[src/rtl/fetch_ctrl_pkg.sv]
// Shared definitions for the instruction-fetch controller: state codes,
// PC mux select codes and a small redirect helper.
package fetch_ctrl_pkg;

  // Controller states (legacy-compatible constant encoding)
  localparam logic [2:0] BOOT  = 3'd0;
  localparam logic [2:0] FETCH = 3'd1;
  localparam logic [2:0] HOLD  = 3'd2;
  localparam logic [2:0] DRAIN = 3'd3;
  localparam logic [2:0] ERR   = 3'd4;

  // PC source select codes seen by the IF mux
  localparam logic PC_SEL_SEQ   = 1'b0;
  localparam logic PC_SEL_REDIR = 1'b1;

  // A control-flow change resolved in ID this cycle
  function automatic logic is_redirect(input logic branch, input logic jump);
    return branch | jump;
  endfunction

endpackage

[src/rtl/fetch_ctrl_if.sv]
// Bundle of the fetch controller's ID-side, memory-side and PC-control
// signals. The master side is the controller; the slave side is the
// surrounding pipeline / memory.
interface fetch_ctrl_if;

  logic        branch;
  logic        jump;
  logic [31:0] jump_addr;
  logic        stall;
  logic        imem_ack;

  logic        imem_req;
  logic        pc_write;
  logic        pc_sel;
  logic [31:0] redirect_addr;
  logic        ifid_write;
  logic        if_flush;
  logic        fetch_err;

  modport master (
    input  branch, jump, jump_addr, stall, imem_ack,
    output imem_req, pc_write, pc_sel, redirect_addr, ifid_write, if_flush, fetch_err
  );

  modport slave (
    output branch, jump, jump_addr, stall, imem_ack,
    input  imem_req, pc_write, pc_sel, redirect_addr, ifid_write, if_flush, fetch_err
  );

endinterface

[src/rtl/fetch_ctrl_watchdog.sv]
// Fetch watchdog: counts cycles a request waits without an acknowledge and
// raises a sticky error once the wait reaches TIMEOUT. hit is the
// combinational "this wait cycle brings the count to TIMEOUT" strobe that the
// controller uses to enter its error state on the same edge the error sets.
module fetch_watchdog #(
  parameter int TIMEOUT = 16,
  parameter int CNT_W   = 5
) (
  input  logic clk,
  input  logic reset,
  input  logic req,
  input  logic ack,
  output logic hit,
  output logic fetch_err
);

  localparam logic [CNT_W-1:0] LIMIT  = CNT_W'(TIMEOUT);
  localparam logic [CNT_W-1:0] ONE    = CNT_W'(1);
  localparam logic [CNT_W-1:0] MAXV   = {CNT_W{1'b1}};
  localparam bit               ENABLE = (TIMEOUT != 0);

  logic [CNT_W-1:0] cnt_r;
  logic [CNT_W-1:0] cnt_inc;
  logic             waiting;
  logic             err_r;

  assign waiting   = req & ~ack;
  assign cnt_inc   = cnt_r + ONE;
  assign hit       = ENABLE && waiting && (cnt_inc == LIMIT);
  assign fetch_err = err_r;

  // Wait counter: clears on ack or idle request, saturates when disabled
  always_ff @(posedge clk) begin
    if (reset) begin
      cnt_r <= '0;
    end else if (!waiting) begin
      cnt_r <= '0;
    end else if (cnt_r != MAXV) begin
      cnt_r <= cnt_inc;
    end else begin
      cnt_r <= cnt_r;
    end
  end

  // Sticky error flag, cleared only by reset
  always_ff @(posedge clk) begin
    if (reset) begin
      err_r <= 1'b0;
    end else if (hit) begin
      err_r <= 1'b1;
    end else begin
      err_r <= err_r;
    end
  end

endmodule

[src/rtl/fetch_ctrl.sv]
// Instruction-fetch sequencing controller. Runs the req/ack handshake with a
// variable-latency instruction memory, drives the PC enable/select and the
// IF/ID write/flush, holds a redirect that arrives while a fetch is in flight
// and applies it when the memory answers, and parks in ERR if a fetch hangs.
// PC-control outputs are Mealy: they react to imem_ack in the same cycle so
// a zero-wait memory sustains one instruction per cycle.
module fetch_ctrl
  import fetch_ctrl_pkg::*;
#(
  parameter int TIMEOUT = 16,
  parameter int CNT_W   = 5
) (
  input logic          clk,
  input logic          reset,
  fetch_ctrl_if.master bus
);

  logic [2:0]  state_r;
  logic [2:0]  state_nxt;
  logic [2:0]  state_d;
  logic        pending_r;
  logic        pending_nxt;
  logic        pending_d;
  logic [31:0] target_r;
  logic [31:0] target_nxt;

  logic        redirect;
  logic        req;
  logic        pc_write;
  logic        pc_sel;
  logic        ifid_write;
  logic        if_flush;
  logic [31:0] redirect_addr;
  logic        wd_hit;
  logic        wd_err;

  assign redirect = is_redirect(bus.branch, bus.jump);

  fetch_watchdog #(
    .TIMEOUT (TIMEOUT),
    .CNT_W   (CNT_W)
  ) u_watchdog (
    .clk       (clk),
    .reset     (reset),
    .req       (req),
    .ack       (bus.imem_ack),
    .hit       (wd_hit),
    .fetch_err (wd_err)
  );

  // Next-state and per-cycle PC/IF control decode
  always_comb begin
    state_nxt   = state_r;
    pending_nxt = pending_r;
    target_nxt  = target_r;
    req         = 1'b0;
    pc_write    = 1'b0;
    pc_sel      = PC_SEL_SEQ;
    ifid_write  = 1'b0;
    if_flush    = 1'b0;
    case (state_r)
      BOOT: begin
        state_nxt = FETCH;
      end
      FETCH: begin
        req = 1'b1;
        if (bus.imem_ack) begin
          if (redirect) begin
            // fetched word is wrong-path: drop it and take the target now
            if_flush = 1'b1;
            pc_write = 1'b1;
            pc_sel   = PC_SEL_REDIR;
          end else if (bus.stall) begin
            // discard; the same PC is fetched again once the stall clears
            state_nxt = HOLD;
          end else begin
            pc_write   = 1'b1;
            ifid_write = 1'b1;
          end
        end else if (redirect) begin
          // request must stay up until ack, so remember where to go
          if_flush    = 1'b1;
          target_nxt  = bus.jump_addr;
          pending_nxt = 1'b1;
          state_nxt   = DRAIN;
        end else begin
          state_nxt = FETCH;
        end
      end
      HOLD: begin
        if (redirect) begin
          if_flush  = 1'b1;
          pc_write  = 1'b1;
          pc_sel    = PC_SEL_REDIR;
          state_nxt = FETCH;
        end else if (!bus.stall) begin
          state_nxt = FETCH;
        end else begin
          state_nxt = HOLD;
        end
      end
      DRAIN: begin
        req = 1'b1;
        if (bus.imem_ack) begin
          // stale response is dropped; the held target is applied even under stall
          if_flush    = 1'b1;
          pc_write    = 1'b1;
          pc_sel      = PC_SEL_REDIR;
          pending_nxt = 1'b0;
          state_nxt   = FETCH;
        end else if (redirect) begin
          if_flush   = 1'b1;
          target_nxt = bus.jump_addr;
        end else begin
          state_nxt = DRAIN;
        end
      end
      ERR: begin
        state_nxt = ERR;
      end
      default: begin
        state_nxt   = BOOT;
        pending_nxt = 1'b0;
      end
    endcase

    if (state_r == BOOT || state_r == ERR) begin
      redirect_addr = 32'h0000_0000;
    end else if (pending_r) begin
      redirect_addr = target_r;
    end else begin
      redirect_addr = bus.jump_addr;
    end
  end

  // A hung fetch overrides any other transition
  assign state_d   = wd_hit ? ERR  : state_nxt;
  assign pending_d = wd_hit ? 1'b0 : pending_nxt;

  // State, pending-redirect flag and held target registers
  always_ff @(posedge clk) begin
    if (reset) begin
      state_r   <= BOOT;
      pending_r <= 1'b0;
      target_r  <= 32'h0000_0000;
    end else begin
      state_r   <= state_d;
      pending_r <= pending_d;
      target_r  <= target_nxt;
    end
  end

  assign bus.imem_req      = req;
  assign bus.pc_write      = pc_write;
  assign bus.pc_sel        = pc_sel;
  assign bus.redirect_addr = redirect_addr;
  assign bus.ifid_write    = ifid_write;
  assign bus.if_flush      = if_flush;
  assign bus.fetch_err     = wd_err;

endmodule

[src/flat_wrapper.sv]
// flat-port wrapper written by rule: the top's interface ports become plain ports
module fetch_ctrl_flat import fetch_ctrl_pkg::*;
#(
  parameter int TIMEOUT = 16,
  parameter int CNT_W   = 5
)
  (clk, reset, bus_branch, bus_jump, bus_jump_addr, bus_stall, bus_imem_ack, bus_imem_req, bus_pc_write, bus_pc_sel, bus_redirect_addr, bus_ifid_write, bus_if_flush, bus_fetch_err);
  fetch_ctrl_if bus_i ();
  input logic clk;
  input logic reset;
  input wire logic [$bits(bus_i.branch)-1:0] bus_branch;
  input wire logic [$bits(bus_i.jump)-1:0] bus_jump;
  input wire logic [$bits(bus_i.jump_addr)-1:0] bus_jump_addr;
  input wire logic [$bits(bus_i.stall)-1:0] bus_stall;
  input wire logic [$bits(bus_i.imem_ack)-1:0] bus_imem_ack;
  output wire logic [$bits(bus_i.imem_req)-1:0] bus_imem_req;
  output wire logic [$bits(bus_i.pc_write)-1:0] bus_pc_write;
  output wire logic [$bits(bus_i.pc_sel)-1:0] bus_pc_sel;
  output wire logic [$bits(bus_i.redirect_addr)-1:0] bus_redirect_addr;
  output wire logic [$bits(bus_i.ifid_write)-1:0] bus_ifid_write;
  output wire logic [$bits(bus_i.if_flush)-1:0] bus_if_flush;
  output wire logic [$bits(bus_i.fetch_err)-1:0] bus_fetch_err;
  assign bus_i.branch = bus_branch;
  assign bus_i.jump = bus_jump;
  assign bus_i.jump_addr = bus_jump_addr;
  assign bus_i.stall = bus_stall;
  assign bus_i.imem_ack = bus_imem_ack;
  assign bus_imem_req = bus_i.imem_req;
  assign bus_pc_write = bus_i.pc_write;
  assign bus_pc_sel = bus_i.pc_sel;
  assign bus_redirect_addr = bus_i.redirect_addr;
  assign bus_ifid_write = bus_i.ifid_write;
  assign bus_if_flush = bus_i.if_flush;
  assign bus_fetch_err = bus_i.fetch_err;
  fetch_ctrl #(.TIMEOUT(TIMEOUT), .CNT_W(CNT_W)) u_core (.clk(clk), .reset(reset), .bus(bus_i));
endmodule
[config.mk]
export PLATFORM = ihp-sg13g2
export DESIGN_NAME = fetch_ctrl_flat
export DESIGN_NICKNAME = d
export VERILOG_FILES = /design/src/rtl/fetch_ctrl_pkg.sv /design/src/rtl/fetch_ctrl_if.sv /design/src/rtl/fetch_ctrl_watchdog.sv /design/src/rtl/fetch_ctrl.sv /design/src/flat_wrapper.sv
export SDC_FILE = /design/constraint.sdc
export NUM_CORES = 1
export LEC_CHECK = 0
export ABC_AREA = 1
export BUFFER_PORTS_ARGS = -buffer_cell sg13g2_buf_2
export CORE_ASPECT_RATIO = 1.5
export CORE_MARGIN = 20
export CORE_UTILIZATION = 45
export CTS_CLUSTER_SIZE = 7
export DETAILED_ROUTE_END_ITERATION = 8
export PLACE_DENSITY = 0.72
export SLEW_MARGIN = 20
export SYNTH_ARGS = -nofsm -noshare
export SYNTH_HDL_FRONTEND = slang
export SYNTH_SLANG_ARGS = --single-unit
[constraint.sdc]
create_clock -name clk -period 1.51 [get_ports clk]
set_input_delay 0.151 -clock clk [delete_from_list [all_inputs] [get_ports clk]]
set_output_delay 0.151 -clock clk [all_outputs]
set_load 0.05 [all_outputs]
==> results of run 1 <==
-- flip-flops by register name (all words and copies together) (netlist names) --
name,flops
u_core.pending_r,1
u_core.u_watchdog.fetch_err,1
u_core.u_watchdog.cnt_r,5
u_core.state_r,3
u_core.target_r,32
-- worst min path at each step --
stage	endpoint	cells after the start
2_1_floorplan	u_core.state_r[2]$_SDFFE_PP0P_	1
3_3_place_gp	u_core.target_r[5]$_SDFFE_PP0P_	2
3_5_place_dp	u_core.target_r[5]$_SDFFE_PP0P_	2
4_1_cts	u_core.state_r[2]$_SDFFE_PP0P_	2
5_1_grt	u_core.state_r[2]$_SDFFE_PP0P_	2
6_report	u_core.state_r[2]$_SDFFE_PP0P_	2
-- metrics by stage --
step	worst slack, ns	util
after global routing	0.01846	0.5927
after global placement	0.3703	0.5741
after floorplan	0.2961	-
after CTS	0.05336	0.5914
final	0.1481	0.5927
after detailed placement	0.3130	0.5741
-- placed cells by master (no fill, tap or decap), types with 2 or more instances in the layout --
master,synthesis,layout
sg13g2_a221oi_1,32,32
sg13g2_nand3_1,8,8
sg13g2_inv_1,43,49
sg13g2_nand2_2,3,3
sg13g2_nor3_2,3,3
sg13g2_tiehi,1,42
sg13g2_buf_1,16,34
sg13g2_nor2_1,38,38
sg13g2_a22oi_1,2,2
sg13g2_buf_2,2,81
sg13g2_dfrbpq_1,42,42
sg13g2_nand2_1,12,12
sg13g2_a21oi_1,42,42
sg13g2_xnor2_1,2,2
sg13g2_nor3_1,2,2
sg13g2_buf_4,1,10
sg13g2_nor2_2,3,3
sg13g2_o21ai_1,38,38
-- power by group --
part	switching [µW]	internal, µW
combinational	484	202
sequential	15.6	1590
clock	259	231
-- cell families after synthesis --
group | Yosys count | synth area share
other | 1 | 0.001645
flip-flops | 42 | 0.4665
XOR/XNOR | 2 | 0.006582
AND/OR/NAND/NOR | 71 | 0.1329
buffers and inverters | 69 | 0.1176
AO/OA/AOI/OAI | 114 | 0.2748
-- per-layer routing --
metal,global-route usage,vias to the layer above,wire (µm)
Metal2,0.1975,1043,5686
Metal4,0.001436,0,337
Metal3,0.09004,57,3559
Metal1,-,1319,-
Metal5,0,-,0
-- final cells by class --
| class | count | area, µm² |
|---|---|---|
| Sequential cell | 42 | 2058 |
| Multi-Input combinational cell | 187 | 1827 |
| Tie cell | 42 | 304.8 |
| Timing Repair Buffer | 116 | 996.1 |
| Fill cell | 557 | 3848 |
| Clock buffer | 9 | 130.6 |
| Clock inverter | 6 | 32.66 |
| Inverter | 45 | 252.2 |
-- worst register-to-register path: stages, from the launching register on --
cell,delay [ns]
sg13g2_dfrbpq_1,0.26
sg13g2_nor3_2,0.18
sg13g2_nand2_2,0.07
sg13g2_buf_1,0.14
sg13g2_buf_1,0.16
sg13g2_buf_1,0.12
sg13g2_a21oi_1,0.09
==> flow_summary.ini, run 1 <==
[clock_tree]
cts_hold_buffers = 0
worstSkewPairLatency_ns = 0.23
cts_tree = built
clkTransAtPathRegs_ns = 0.05
cts_root_buf = sg13g2_buf_4
cts.htree.levels = 3
cts_post_setup_buffers_inserted = 0
cts_resized = 0
clk_path_buf_depth = 2
tritoncts_sinks = 42
cts-buffers-inserted = 9

[finish]
drive_above_1_share = 0.2282
layout-area-overhead-vs-synth_pct = 26.98
finalInstanceArea_um2 = 5601
stdcell_count = 447
finish.net_count = 481
antennaDiodeCount = 0

[status]
outcome = completed

[die]
placementRows = 31
initial_core_util = 0.4668
die_w_um = 120.8
die_height_um = 161.3
top_level_ports = 76
placeableCoreArea_um2 = 9449
well_tap_count = 0
die_area_um2 = 19490

[worst_setup_path]
cell_with_the_biggest_individual_delay_on_the_critical_path = sg13g2_dfrbpq_1
critical_path.most_common_cell = sg13g2_buf_2
worstSetupEndpoint = bus_redirect_addr[20]
startpoint_type = flip-flop
crit_reg_reg_endpoint = u_core.target_r[31]$_SDFFE_PP0P_
timing.critical_path.arrival_ns = 1.21
r2r-start = u_core.state_r[2]$_SDFFE_PP0P_
worst-path-max-fanout = 8
critical_path.n_buffers_inverters = 4
cp-end-kind = output pin
worst_ep_required_time_ns = 1.36
minimum_setup_slack_among_reg_to_reg_paths_ns = 0.36
critical-path-max-stage-delay_ns = 0.26
worstRegToRegCells = 6
critPathTopFamily = buffers and inverters
crit_start = u_core.state_r[1]$_SDFFE_PP0P_
worstSetupPathType = flip-flop to output pin
critical_path_cell_count = 5
worstPathCellList = inv_1, buf_2, buf_2, a221oi_1, buf_2

[routing]
drt_first_pass_iters = 4
drt_iter0_markers = 169
total_detailed_routing_wirelength_um = 9583
vias_per_cell = 5.412
detail-route-antenna-nets = 0
avgRoutedWirePerCell_um = 21.44
routed-via-count = 2419
drc_errors = 0

[grt]
number_of_antenna_violations_at_the_first_check_in_global_routing = 0
grt_remaining_overflow = 0
first_global_vias = 2362
grt.total_usage = 0.06927
maximum_number_of_pins_on_one_net_before_global_route_repair = 9
grt_first_pass_wirelength_um = 14960

[sta]
timing_worst_slew_pin_value_ns = 0.2451
fmax_ghz = 0.7343
final_period_minus_worst_setup_slack_ns = 1.362
pins_over_their_fanout_limit = 0
tns_ns = 0
grt_setup_unrepaired = false
hold_viol_final = 0
min_period_over_period = 0.9019
finalSetupViolCount = 0
final.setup_skew_ns = 0.003855
timing.slew.headroom = 0.9022
hold_ws_ns = 0.05604
maxSlewViolCount = 0

[logic_synthesis]
ys_top_cells_by_count = 43 x sg13g2_inv_1, 42 x sg13g2_a21oi_1, 42 x sg13g2_dfrbpq_1
synthesized_instance_count = 299
netlist.top_cell.by_area = sg13g2_dfrbpq_1
synth_top_flop_cell = sg13g2_dfrbpq_1
mappedNetlistArea_um2 = 4411
synth.yosys.seq_area_share = 0.4665
synth.avg_cell_area_um2 = 14.75
synth.most_common_cell = sg13g2_inv_1
post-synth-top-area-fraction = 0.4665
netlist_top_cells_area = sg13g2_dfrbpq_1 47%, sg13g2_a221oi_1 11%, sg13g2_a21oi_1 8.6%
number_of_warnings_printed_during_yosys_synthesis = 1
post_synthesis_cell_type_count = 23
synth_seq_cells = 42

[pwr]
vdd_ir_drop_max_v = 0.003253
report.power.total_uw = 2781
power-per-cell-area_nw_per_um2 = 496.5
p_leak_uw = 0.2593

[place]
dp_hpwl_um = 7781
placed_cells_incl_taps = 432
io_buffer_count = 75
placedInstanceArea_um2 = 5425
gpl.final_weighted_congestion = 0.5181

[job]
number_of_max_capacitance_violations_reported = 0

[min_path]
hold_path.class = input port to flip-flop
hold_start = reset
(Power assumes the default switching activity.)
==> run 2: changes to the inputs <==
==> constraint.sdc (replaced) <==
create_clock -name clk -period 1.51 [get_ports clk]
set_input_delay 0.453 -clock clk [delete_from_list [all_inputs] [get_ports clk]]
set_output_delay 0.453 -clock clk [all_outputs]
set_load 0.05 [all_outputs]
==> run 2 against run 1 <==
Against the previous run: the run now ends with setup timing unresolved; flip-flop and latch count stayed put; non-clock buffer count is 26 higher; first-iteration DRC count is 28% lower; fmax is 10% lower; sequential share of layout area is 4.4 points lower; hold slack better by 0.24 ns; clock power is 2% lower; via count is 7.0% higher; cell count is 5.8% higher; worst setup slack worse by 0.16 ns; total power is 6.7% higher; utilization is 8.4 points higher; critical path type is now input port to output pin; largest power group unchanged.
==> flow_summary.ini, run 2 (same netlist as run 1, synthesis figures left out) <==
[die]
initial_core_util = 0.4668
top_level_ports = 76
well_tap_count = 0
die_w_um = 120.8
placeableCoreArea_um2 = 9449
die_area_um2 = 19490
die_height_um = 161.3
placementRows = 31

[routing]
drt_first_pass_iters = 4
drt_iter0_markers = 121
vias_per_cell = 5.474
total_detailed_routing_wirelength_um = 10360
metal4_wirelength_um = 546
avgRoutedWirePerCell_um = 21.90
detail-route-antenna-nets = 0
metal3_wirelength_um = 3536
route.layer.metal2.wl_um = 6276
drc_errors = 0
routed-via-count = 2589

[worst_setup_path]
minimum_setup_slack_among_reg_to_reg_paths_ns = 0.07
critical-path-max-stage-delay_ns = 0.14
worstPathCellList = buf_2, nor2_2, inv_2, a22oi_1, nand2_1, buf_8
cell_with_the_biggest_individual_delay_on_the_critical_path = sg13g2_a22oi_1
timing.critical_path.arrival_ns = 1.06
crit_reg_reg_endpoint = u_core.state_r[1]$_SDFFE_PP0P_
worst_ep_required_time_ns = 1.06
worst-path-max-fanout = 5
worstRegToRegCells = 15
cp-end-kind = output pin
r2r-start = u_core.state_r[1]$_SDFFE_PP0P_
startpoint_type = input port
worstSetupPathType = input port to output pin

[pwr]
power-per-cell-area_nw_per_um2 = 464.5
internal_power_uw = 2179
p_clk_frac = 0.162
seq_power_share = 0.542
share_comb_of_total_power = 0.297
netSwitchingFraction = 0.2658
total_switching_power_uw = 788.9
vdd_ir_drop_max_v = 0.003030
p_leak_uw = 0.2361

[status]
failing_checks = setup timing
outcome = finished with violations

[min_path]
holdPathEnd = u_core.target_r[24]$_SDFFE_PP0P_
hold_path.class = flip-flop to flip-flop
hold_start = u_core.target_r[24]$_SDFFE_PP0P_
hold_depth = 2

[clock_tree]
tritoncts_sinks = 42
cts_hold_buffers = 0
cts-buffers-inserted = 9
clk_path_buf_depth = 2
worstSkewPairLatency_ns = 0.22
cts_root_buf = sg13g2_buf_4
cts.htree.levels = 3
cts_tree = built
clkTransAtPathRegs_ns = 0.04

[finish]
most_common_library_cell_in_the_layout_ignoring_fill_and_taps = sg13g2_buf_2
drive_above_1_share = 0.2960
antennaDiodeCount = 0
mostFrequentLayoutCells = 61 x sg13g2_buf_2, 48 x sg13g2_inv_1, 42 x sg13g2_a21oi_1, 42 x sg13g2_tiehi
leading_registers_by_flop_count = u_core.target_r (32), u_core.u_watchdog.cnt_r (5), u_core.state_r (3)
largest_reg_flops = 32
registers.top_by_ff_count = u_core.target_r
finish.net_count = 507
stdcell_count = 473
final.fill_count = 477
layout-area-overhead-vs-synth_pct = 44.88

[grt]
grt_remaining_overflow = 0
maximum_number_of_pins_on_one_net_before_global_route_repair = 9
grt_first_pass_wirelength_um = 15110
number_of_antenna_violations_at_the_first_check_in_global_routing = 0
grt.total_usage = 0.07059
first_global_vias = 2369

[sta]
final_period_minus_worst_setup_slack_ns = 1.517
final.setup_skew_ns = 0.002927
min_period_over_period = 1.005
tns_ns = -0.007430
finalSetupViolCount = 1
timing_worst_slew_pin_value_ns = 0.2397
maxSlewViolCount = 0
hold_viol_final = 0
grt_setup_unrepaired = true
fmax_ghz = 0.6590
timing.slew.headroom = 0.9044
finalWorstSetupSlack_ns = -0.007430
pins_over_their_fanout_limit = 0

[place]
gpl.final_weighted_congestion = 0.4999
dp_hpwl_um = 7981
dp_worst_setup_slack_ns = 0.03934
io_buffer_count = 75
placed_cells_incl_taps = 437

[job]
number_of_max_capacitance_violations_reported = 0
==> run 2: layer usage <==
metal / up-vias / global-route usage / part of all wire
Metal2: 1124 / 0.2059 / 0.61
Metal5: - / 0 / 0
Metal1: 1374 / - / -
Metal4: 0 / 0 / 0.053
Metal3: 91 / 0.08929 / 0.34
==> run 2: final cells by class <==
class,count,area [µm²],share of cell area
clock buffers,9,130.6,0.02044
clock inverters,6,32.66,0.005111
inverters,45,264.9,0.04145
multi-input cells,187,1856,0.2905
flip-flops and latches,42,2065,0.3231
tie cells,42,304.8,0.04770
repair buffers,142,1736,0.2717
==> run 2: power groups by stage <==
stage          Combinational, µW  Sequential [µW]  Clock (µW)
4_1_cts                      766             1610         496
3_3_place_gp                 718             1620           0
3_5_place_dp                 729             1620           0
2_1_floorplan                483             1620           0
6_report                     881             1610         480
5_1_grt                      942             1610         540
==> run 2: critical path, delay by kind of cell <==
family          cells  cell delay, ns
simple gates        2            0.22
buf+inv             3            0.25
compound gates      1            0.14
==> run 2: repair_timing <==
action	in CTS	in global routing
pin swaps	10	20
gates resized for setup	21	51
endpoints found under the setup margin	34	35
setup buffers	3	19
hold endpoints to repair	0	0
==> run 2: how the worst max path moves through the flow <==
stage / end / slack [ns] / start / depth (start not counted)
global route: bus_pc_write / -0.09 / bus_branch / 6
floorplan: bus_redirect_addr[0] / 0.006 / u_core.state_r[1]$_SDFFE_PP0P_ / 3
detailed placement: bus_pc_sel / 0.04 / bus_branch / 6
CTS: bus_redirect_addr[11] / -0.003 / u_core.state_r[1]$_SDFFE_PP0P_ / 5
global placement: bus_pc_sel / 0.06 / bus_branch / 6
finish: bus_pc_write / -0.007 / bus_branch / 6
==> run 2: per-stage QoR <==
stage | hold slack [ns] | power, µW | util | area (µm²)
final | 0.2941 | 2969 | 0.6763 | 6390
after global routing | 0.3068 | 3091 | 0.6763 | 6390
after CTS | 0.2972 | 2867 | 0.6265 | 5920
after detailed placement | 0.2848 | 2353 | 0.5958 | 5630
after global placement | 0.2785 | 2341 | 0.5958 | 5630
after floorplan | 0.2686 | 2102 | - | 4716
==> run 3: changes to the inputs <==
- ABC_AREA: 1 -> default
- PLACE_DENSITY: 0.72 -> 0.71
==> run 3 against run 2 <==
Against the previous run: the flow now finishes without violations; fmax rose by 2.7%; worst setup slack better by 0.040 ns; combinational power fell by 43%; routed wire length shrank 9.0%; clock power increased by 1%; critical path type unchanged; largest cell class is now multi-input gates; largest power group unchanged.
==> flow_summary.ini, run 3 <==
[status]
outcome = completed

[grt]
maximum_number_of_pins_on_one_net_before_global_route_repair = 9
grt_first_pass_wirelength_um = 14350
grt_remaining_overflow = 0
number_of_antenna_violations_at_the_first_check_in_global_routing = 0
first_global_vias = 2313
grt.total_usage = 0.06538

[sta]
final_period_minus_worst_setup_slack_ns = 1.478
tns_ns = 0
pins_over_their_fanout_limit = 0
timing.slew.headroom = 0.9282
finalSetupViolCount = 0
hold_viol_final = 0
final.setup_skew_ns = 0.004604
timing_worst_slew_pin_value_ns = 0.1800
maxSlewViolCount = 0
fmax_ghz = 0.6767
grt_setup_unrepaired = true
min_period_over_period = 0.9787

[worst_setup_path]
startpoint_type = input port
r2r-start = u_core.state_r[2]$_SDFFE_PP0P_
worstRegToRegCells = 6
worst-path-max-fanout = 4
cp-end-kind = output pin
worstSetupPathType = input port to output pin
worst_ep_required_time_ns = 1.06
timing.critical_path.arrival_ns = 1.02
crit_reg_reg_endpoint = u_core.target_r[31]$_SDFFE_PP0P_
minimum_setup_slack_among_reg_to_reg_paths_ns = 0.46

[routing]
routed-via-count = 2376
drt_first_pass_iters = 4
total_detailed_routing_wirelength_um = 9431
drc_errors = 0
drt_iter0_markers = 72
avgRoutedWirePerCell_um = 20.02
detail-route-antenna-nets = 0
vias_per_cell = 5.045

[place]
dp_hpwl_um = 7494
placed_cells_incl_taps = 453
gpl.final_weighted_congestion = 0.5145
placedInstanceArea_um2 = 5590
io_buffer_count = 75

[clock_tree]
cts_hold_buffers = 0
cts_tree = built
cts.htree.levels = 3
worstSkewPairLatency_ns = 0.22
cts-buffers-inserted = 9
clk_path_buf_depth = 2
tritoncts_sinks = 42
cts_root_buf = sg13g2_buf_4
clkTransAtPathRegs_ns = 0.04

[logic_synthesis]
synth.yosys.seq_area_share = 0.4545
synthesized_instance_count = 317
netlist_top_cells_area = sg13g2_dfrbpq_1 45%, sg13g2_a21oi_1 15%, sg13g2_nand2b_1 13%
number_of_warnings_printed_during_yosys_synthesis = 1
synth_seq_cells = 42
ys_top_cells_by_count = 74 x sg13g2_a21oi_1, 69 x sg13g2_nand2_1, 65 x sg13g2_nand2b_1
synth.most_common_cell = sg13g2_a21oi_1
synth.avg_cell_area_um2 = 14.28
synth_top_flop_cell = sg13g2_dfrbpq_1
mappedNetlistArea_um2 = 4527
post-synth-top-area-fraction = 0.4545
netlist.top_cell.by_area = sg13g2_dfrbpq_1
post_synthesis_cell_type_count = 27

[finish]
registers.top_by_ff_count = u_core.target_r
stdcell_count = 471
finish.net_count = 505
layout-area-overhead-vs-synth_pct = 35.03
largest_reg_flops = 32
layout.core_utilization = 0.6393
leading_registers_by_flop_count = u_core.target_r (32), u_core.u_watchdog.cnt_r (5), u_core.state_r (3)
drive_above_1_share = 0.2420
finalInstanceArea_um2 = 6113
mostFrequentLayoutCells = 68 x sg13g2_nand2_1, 67 x sg13g2_a21oi_1, 65 x sg13g2_nand2b_1, 64 x sg13g2_buf_2, 42 x sg13g2_tiehi
most_common_library_cell_in_the_layout_ignoring_fill_and_taps = sg13g2_nand2_1
antennaDiodeCount = 0

[min_path]
hold_depth = 2
holdPathEnd = u_core.u_watchdog.fetch_err$_SDFFE_PP0P_
hold_start = u_core.u_watchdog.fetch_err$_SDFFE_PP0P_
hold_path.class = flip-flop to flip-flop

[die]
die_w_um = 121.9
die_area_um2 = 19850
placeableCoreArea_um2 = 9562
top_level_ports = 76
die_height_um = 162.8
placementRows = 31
initial_core_util = 0.4734
well_tap_count = 0

[job]
number_of_max_capacitance_violations_reported = 0

[pwr]
total_switching_power_uw = 556.9
internal_power_uw = 1997
seq_power_share = 0.614
p_leak_uw = 0.2451
p_clk_frac = 0.190
power-per-cell-area_nw_per_um2 = 417.8
share_comb_of_total_power = 0.196
vdd_ir_drop_max_v = 0.003317
netSwitchingFraction = 0.2181
report.power.total_uw = 2554
[run 3: critical path, cell delays in order]
cell and delay [ns]:
sg13g2_buf_16 0.06, sg13g2_or2_1 0.14, sg13g2_buf_1 0.09, sg13g2_nor4_2 0.11, sg13g2_buf_2 0.18
[run 3: cell families (layout without fill, tap and decap cells)]
family | after synthesis | count (layout) | synth area share
AND/OR/NAND/NOR | 161 | 161 | 0.3014
AO/OA/AOI/OAI | 82 | 82 | 0.1663
XOR/XNOR | 1 | 1 | 0.003206
other | 1 | 42 | 0.001603
flip-flops | 42 | 42 | 0.4545
buffers and inverters | 30 | 143 | 0.07295
[run 3: final cells by class]
| cell class | count | area (µm²) |
|---|---|---|
| Clock inverter | 6 | 32.66 |
| Multi-Input combinational cell | 244 | 2192 |
| Fill cell | 534 | 3449 |
| Inverter | 6 | 32.66 |
| Timing Repair Buffer | 122 | 1359 |
| Tie cell | 42 | 304.8 |
| Sequential cell | 42 | 2061 |
| Clock buffer | 9 | 130.6 |
[run 3: repair_timing]
| item | in CTS | in global routing |
|---|---|---|
| setup buffers | 0 | 3 |
| pin swaps | 0 | 4 |
| setup endpoints to repair | 21 | 27 |
| gates resized for setup | 8 | 46 |
[run 3: power groups by stage]
| stage | Clock [µW] | Sequential (µW) | Combinational [µW] |
|---|---|---|---|
| floorplan | 0 | 1580 | 304 |
| global placement | 0 | 1580 | 429 |
| detailed placement | 0 | 1590 | 435 |
| CTS | 501 | 1570 | 440 |
| global route | 539 | 1570 | 539 |
| finish | 486 | 1570 | 500 |
[run 3: layer usage]
| layer | wire length [µm] | GRT usage | vias to the layer above |
|---|---|---|---|
| Metal1 | - | - | 1327 |
| Metal4 | 130 | 0 | 0 |
| Metal3 | 3251 | 0.08234 | 24 |
| Metal2 | 6049 | 0.1908 | 1025 |
| Metal5 | 0 | 0 | - |
[run 3: metrics by stage]
| step | setup slack (ns) | hold slack (ns) |
|---|---|---|
| 3_5_place_dp | 0.008796 | 0.2946 |
| 2_1_floorplan | -0.1182 | 0.2730 |
| 4_1_cts | 0.01363 | 0.3077 |
| 3_3_place_gp | 0.02205 | 0.2909 |
| 6_report | 0.03213 | 0.3021 |
| 5_1_grt | -0.02476 | 0.3218 |
[run 3: how the worst max path moves through the flow]
stage	startpoint	to	slack [ns]	depth (start not counted)
floorplan	bus_branch	bus_pc_write	-0.12	3
global placement	bus_branch	bus_pc_sel	0.02	6
detailed placement	bus_branch	bus_pc_sel	0.009	6
CTS	bus_branch	bus_pc_sel	0.01	6
global route	u_core.pending_r$_SDFFE_PP0P_	bus_redirect_addr[27]	-0.02	5
finish	bus_jump	bus_ifid_write	0.03	5
